## src/rtl/twiddle_sequencer.sv

```systemverilog
// twiddle_sequencer: frame-position tracker and elaboration-time twiddle ROM for a word-serial FFT stage rotator.
// Optional feature macro TWIDDLE_INVERSE_EN adds the inv port (conjugate twiddles for IFFT frames).
package fft_pkg;
    localparam int TWIDDLE_WIDTH = 16;
    typedef logic [2*TWIDDLE_WIDTH-1:0] twiddle_t;
endpackage

module twiddle_sequencer #(
    parameter int N_POINTS = 64,
    parameter int STAGE    = 0
) (
    input  logic                                 clk,
    input  logic                                 rst_n,
    input  logic                                 in_valid,
    input  logic                                 in_sop,
`ifdef TWIDDLE_INVERSE_EN
    input  logic                                 inv,
`endif
    output logic                                 sw,
    output logic [2*fft_pkg::TWIDDLE_WIDTH-1:0]  twiddle,
    output logic                                 out_valid,
    output logic                                 frame_done,
    output logic                                 err
);
    localparam int TW   = fft_pkg::TWIDDLE_WIDTH;
    localparam int CW   = $clog2(2 * N_POINTS);
    localparam int NW   = $clog2(N_POINTS);
    localparam int KW   = NW - 1;
    localparam int G    = N_POINTS >> STAGE;
    localparam int MAXI = (2 ** (TW - 1)) - 1;
    localparam int MINI = -(2 ** (TW - 1));
    localparam real PI    = 3.14159265358979323846;
    localparam real SCALE = 2.0 ** (TW - 1);
    localparam logic [CW-1:0] LAST_W  = CW'(2 * N_POINTS - 1);
    localparam logic [NW-1:0] HALF_G  = NW'(G / 2);
    localparam logic [NW-1:0] MASK_G  = NW'(G - 1);
    localparam logic [TW-1:0] MAX_POS = {1'b0, {(TW-1){1'b1}}};
    localparam logic [TW-1:0] MIN_NEG = {1'b1, {(TW-1){1'b0}}};
    localparam logic [2*TW-1:0] TW_UNITY = {MAX_POS, {TW{1'b0}}};

    typedef enum logic {S_IDLE = 1'b0, S_RUN = 1'b1} state_t;

    state_t            r_state, w_state_nxt;
    logic [CW-1:0]     r_cnt, w_cnt_nxt;
    logic              r_sw, r_ov, r_fd, r_err;
    logic [2*TW-1:0]   r_tw, w_tw_nxt;
    logic              w_in_frame, w_err_set, w_err_nxt, w_sw_nxt, w_fd_nxt;
    logic [CW-1:0]     w_idx;
    logic [NW-1:0]     w_n, w_pos;
    logic [KW-1:0]     w_koff, w_k;
    logic [2*TW-1:0]   w_rom_tw, w_tw_sel;
    logic [2*TW-1:0]   w_rom [N_POINTS/2];

    // W_N^k = {round(cos), round(-sin)} in Q1.(TW-1); only cos(0) can exceed the positive range
    for (genvar gk = 0; gk < N_POINTS / 2; gk++) begin : g_rom
        localparam real ANG   = 2.0 * PI * gk / N_POINTS;
        localparam int  COS_R = int'($cos(ANG) * SCALE);
        localparam int  SIN_R = int'(-$sin(ANG) * SCALE);
        localparam int  COS_Q = (COS_R > MAXI) ? MAXI : COS_R;
        localparam int  SIN_Q = (SIN_R > MAXI) ? MAXI : ((SIN_R < MINI) ? MINI : SIN_R);
        assign w_rom[gk] = {TW'(COS_Q), TW'(SIN_Q)};
    end

    assign w_n      = w_idx[CW-1:1];
    assign w_pos    = w_n & MASK_G;
    assign w_koff   = KW'(w_pos - HALF_G) << STAGE;
    assign w_k      = (w_pos >= HALF_G) ? w_koff : '0;
    assign w_rom_tw = w_rom[w_k];

`ifdef TWIDDLE_INVERSE_EN
    logic r_inv;

    function automatic logic [TW-1:0] conj_sin(input logic [TW-1:0] s);
        if (s == MIN_NEG) begin
            return MAX_POS;
        end else begin
            return -s;
        end
    endfunction

    assign w_tw_sel = r_inv ? {w_rom_tw[2*TW-1:TW], conj_sin(w_rom_tw[TW-1:0])} : w_rom_tw;

    // Frame direction latched on each accepted start of frame
    always_ff @(posedge clk) begin
        if (!rst_n) begin
            r_inv <= 1'b0;
        end else if (in_valid && in_sop) begin
            r_inv <= inv;
        end else begin
            r_inv <= r_inv;
        end
    end
`else
    assign w_tw_sel = w_rom_tw;
`endif

    // Frame tracking: word index of the current input, error detection and next state
    always_comb begin
        w_state_nxt = r_state;
        w_cnt_nxt   = r_cnt;
        w_in_frame  = 1'b0;
        w_idx       = '0;
        w_err_set   = 1'b0;
        case (r_state)
            S_IDLE: begin
                if (in_valid && in_sop) begin
                    w_in_frame = 1'b1;
                end else begin
                    w_in_frame = 1'b0;
                end
            end
            S_RUN: begin
                if (!in_valid) begin
                    w_err_set   = 1'b1;
                    w_state_nxt = S_IDLE;
                    w_cnt_nxt   = '0;
                end else if (in_sop) begin
                    w_err_set  = 1'b1;
                    w_in_frame = 1'b1;
                end else begin
                    w_in_frame = 1'b1;
                    w_idx      = r_cnt;
                end
            end
            default: begin
                w_state_nxt = S_IDLE;
                w_cnt_nxt   = '0;
            end
        endcase
        // Last word returns to IDLE; an immediate in_sop is then accepted with no bubble
        if (w_in_frame) begin
            if (w_idx == LAST_W) begin
                w_state_nxt = S_IDLE;
                w_cnt_nxt   = '0;
            end else begin
                w_state_nxt = S_RUN;
                w_cnt_nxt   = w_idx + CW'(1);
            end
        end else begin
            w_cnt_nxt = w_cnt_nxt;
        end
        if (w_err_set) begin
            w_err_nxt = 1'b1;
        end else if (in_valid && in_sop) begin
            w_err_nxt = 1'b0;
        end else begin
            w_err_nxt = r_err;
        end
        w_sw_nxt = w_in_frame & w_idx[0];
        w_fd_nxt = w_in_frame && (w_idx == LAST_W);
        if (w_sw_nxt) begin
            w_tw_nxt = w_tw_sel;
        end else begin
            w_tw_nxt = r_tw;
        end
    end

    // State and registered outputs
    always_ff @(posedge clk) begin
        if (!rst_n) begin
            r_state <= S_IDLE;
            r_cnt   <= '0;
            r_sw    <= 1'b0;
            r_ov    <= 1'b0;
            r_fd    <= 1'b0;
            r_err   <= 1'b0;
            r_tw    <= TW_UNITY;
        end else begin
            r_state <= w_state_nxt;
            r_cnt   <= w_cnt_nxt;
            r_sw    <= w_sw_nxt;
            r_ov    <= in_valid;
            r_fd    <= w_fd_nxt;
            r_err   <= w_err_nxt;
            r_tw    <= w_tw_nxt;
        end
    end

    assign sw         = r_sw;
    assign twiddle    = r_tw;
    assign out_valid  = r_ov;
    assign frame_done = r_fd;
    assign err        = r_err;

endmodule
```

## config.mk

```make
export PLATFORM = ihp-sg13g2
export DESIGN_NAME = twiddle_sequencer
export DESIGN_NICKNAME = d
export VERILOG_FILES = /design/src/rtl/twiddle_sequencer.sv
export SDC_FILE = /design/constraint.sdc
export NUM_CORES = 1
export LEC_CHECK = 0
export CORE_MARGIN = 20
export CORE_UTILIZATION = 50
export CTS_CLUSTER_DIAMETER = 40
export DETAILED_ROUTE_END_ITERATION = 10
export DONT_BUFFER_PORTS = 1
export GPL_TIMING_DRIVEN = 0
export HOLD_SLACK_MARGIN = 0.02
export PLACE_DENSITY = 0.69
export SYNTH_ARGS = -nofsm -noshare
export SYNTH_HDL_FRONTEND = slang
export SYNTH_SLANG_ARGS = --single-unit
```

## constraint.sdc

```tcl
create_clock -name clk -period 1 [get_ports clk]
set_input_delay 0.05 -clock clk [delete_from_list [all_inputs] [get_ports clk]]
set_output_delay 0.05 -clock clk [all_outputs]
set_load 0.005 [all_outputs]
```

==> flow_metrics.env <==
export IMPL_finalSetupTns_ns=-9.61
export IMPL_rr_startpoint="r_cnt[4]"
export IMPL_grt_pass1_wl_um=32900
export IMPL_status="finished with violations"
export IMPL_fin_crit_sh_pct=139
export IMPL_synth_common_cells="o21ai_1, dfrbpq_1, a21oi_1, nor2_1, nand2_1"
export IMPL_p_leak_nw=250
export IMPL_path_cells="buf_2, buf_4, nor2_1, nor2b_1, a221oi_1, a21oi_2, o21ai_1"
export IMPL_min_to="r_state"
export IMPL_period_minus_slack_ns=1.39
export IMPL_drive_gt1_share_pct=29.3
export IMPL_drc=0
export IMPL_cts_buffer_depth=2
export IMPL_die_h_um=152
export IMPL_fin_area_mm2=0.00995
export IMPL_drt_iter0_drc=790
export IMPL_hold_path_class="in2reg"
export IMPL_grt_max_degree=9
export IMPL_cp_start_kind="flip-flop"
export IMPL_grt_pass1_vias=4416
export IMPL_r2r_cells=7
export IMPL_min_from="in_sop"
export IMPL_ir_drop_mv=4.87
export IMPL_dpl_cell_count=552
export IMPL_rsz0062_at_grt="yes"
export IMPL_start_util_pct=52.8
export IMPL_clock_latency_ns=0.26
export IMPL_max_freq_mhz=721
export IMPL_die_area_mm2=0.0230
export IMPL_postLayoutSetupSlackWorst_ns=-0.387
export IMPL_drt_first_pass_iters=6
export IMPL_rrSetupSlack_ns=-0.39
export IMPL_syn_to_final_growth_pct=59.8
export IMPL_ys_warn_count=1
export IMPL_viasPerCell=7.99
export IMPL_synth_cells=464
export IMPL_critPathCaptureType="flip-flop"
export IMPL_cts_root_buf="buf_4"
export IMPL_worst_pin_slew_ns=0.282
export IMPL_report_final_slew_viol_count=0
export IMPL_die_w_um=152
export IMPL_post_route_util_pct=84.4
export IMPL_taps=0
export IMPL_worstPathRequired_ns=1.09
export IMPL_synth_top_area_share_pct=34.6
export IMPL_grtUsageTotal_pct=12.8
export IMPL_placed_area_mm2=0.00688
export IMPL_design_portCount=40
export IMPL_power_density_mw_per_mm2=337
export IMPL_max_stage_delay_ns=0.25
export IMPL_ys_top_cells_by_area="dfrbpq_1, o21ai_1, a21oi_1"
export IMPL_hold_viol_final=0
export IMPL_postRouteAntennaNets=0
export IMPL_slew_headroom_pct=88.7
export IMPL_total_power_mw=3.35
export IMPL_holdWs_ns=0.0658
export IMPL_synth_top_flop_cell="dfrbpq_1"
export IMPL_slowest_stage="dfrbpq_2"
export IMPL_r2r_end="twiddle[2]"
export IMPL_crit_fanout=8
export IMPL_routedWlPerCell_um=40.6
export IMPL_maxCapViolCount=0
export IMPL_place_gp_congestion=0.552
export IMPL_numCtsBuffers=9
export IMPL_finalClockSkew_ns=0.0180
export IMPL_path_clk_slew_ns=0.06
export IMPL_antenna_found_initial=0
export IMPL_ys_seq_elements=44
export IMPL_diodes=0
export IMPL_fin_cells=668
export IMPL_yosysUniqueCellTypes=37
export IMPL_violations="negative setup slack"
export IMPL_synthMostInstantiatedCell="o21ai_1"
export IMPL_gr_total_overflow=0
export IMPL_core_area_mm2=0.0118
export IMPL_crit_type="reg2reg"
export IMPL_htreeDepth=3
export IMPL_num_vias=5336
export IMPL_drv_fanout=0
export IMPL_port_buffers=0
export IMPL_synthesis_area_mm2=0.00623
export IMPL_arrival_ns=1.48
export IMPL_final_nets=667
export IMPL_cts_sinks=44
export IMPL_avgSynthCellArea_um2=13.4
export IMPL_min_delay_path_depth=3
export IMPL_pre_cts_slack_ns=-0.789
export IMPL_finalWirelength_um=27200
export IMPL_row_count=28
export IMPL_synth_top_area_cell="dfrbpq_1"
export IMPL_setup_viol=41
export IMPL_cts_tree="done"
export IMPL_dpl_hpwl_um=14000
export IMPL_synth_seq_area_share_pct=34.6
==> cells in the final DEF (no fill, tap or decap), types with 15 or more instances in the layout <==
master,synthesis,final
nor2_1,39,31
o21ai_1,65,65
a22oi_1,27,27
buf_16,2,33
buf_1,14,86
buf_4,6,19
a21oi_1,39,24
buf_8,4,43
a21oi_2,0,15
nand2_1,38,34
dfrbpq_1,44,38
nand3_1,21,21
tiehi,1,44
buf_2,27,27
==> power breakdown <==
part,internal (mW),switching (mW)
clock network,0.378,0.500
registers,2.29,0.00310
logic,0.0653,0.110
==> worst max-delay path by stage <==
stage	from	to	slack (ns)	depth (start not counted)
finish	r_cnt[4]	twiddle[2]	-0.39	7
global route	r_cnt[4]	twiddle[2]	-0.37	7
CTS	r_state	twiddle[9]	-0.29	11
detailed placement	r_cnt[4]	twiddle[29]	-0.79	10
global placement	r_state	twiddle[3]	-0.31	6
floorplan	r_state	twiddle[9]	0.007	8
==> cell type report <==
class	instances	area, um2
Multi-Input combinational cell	351	3610
Inverter	15	143
Tie cell	44	319
Clock buffer	12	152
Timing Repair Buffer	154	2520
Fill cell	339	1840
Sequential cell	44	2170
Buffer	44	1010
Clock inverter	4	21.8
==> sequential cells by signal, summed over array words and instances (netlist names) <==
name,flops
out_valid,1
frame_done,1
twiddle,32
r_cnt,7
sw,1
r_state,1
err,1
==> worst max-delay path, delay by kind of cell, from the launching register on <==
family                 cells  cell delay [ns]
AND/OR/NAND/NOR            2             0.21
flip-flops                 1             0.25
AO/OA/AOI/OAI              3             0.47
buffers and inverters      2             0.28
==> logic make-up (layout without fill, tap and decap cells) <==
kind of cell	Yosys count	in the layout	share of synthesized area, %
mux	4	4	1.17
other cells	1	44	0.117
compound gates	156	156	25.4
simple gates	185	185	26.0
xor+xnor	6	6	1.40
flops	44	44	34.6
buf+inv	68	229	11.3
==> per-layer routing <==
layer	vias to the layer above	GRT usage, %	wire, um
Metal1	2032	-	-
Metal5	-	0.304	1080
Metal4	188	4.97	6090
Metal3	803	17.6	10000
Metal2	2313	30.4	9950
==> repair_timing <==
item / 4_1_cts / 5_1_grt
gates resized for setup: 201 / 81
setup buffers: 50 / 61
hold buffers: 2 / 0
endpoints found under the setup margin: 41 / 41
pin swaps: 49 / 68
hold endpoints to repair: 3 / 0
Note: power is estimated with default switching activity, not from simulation.
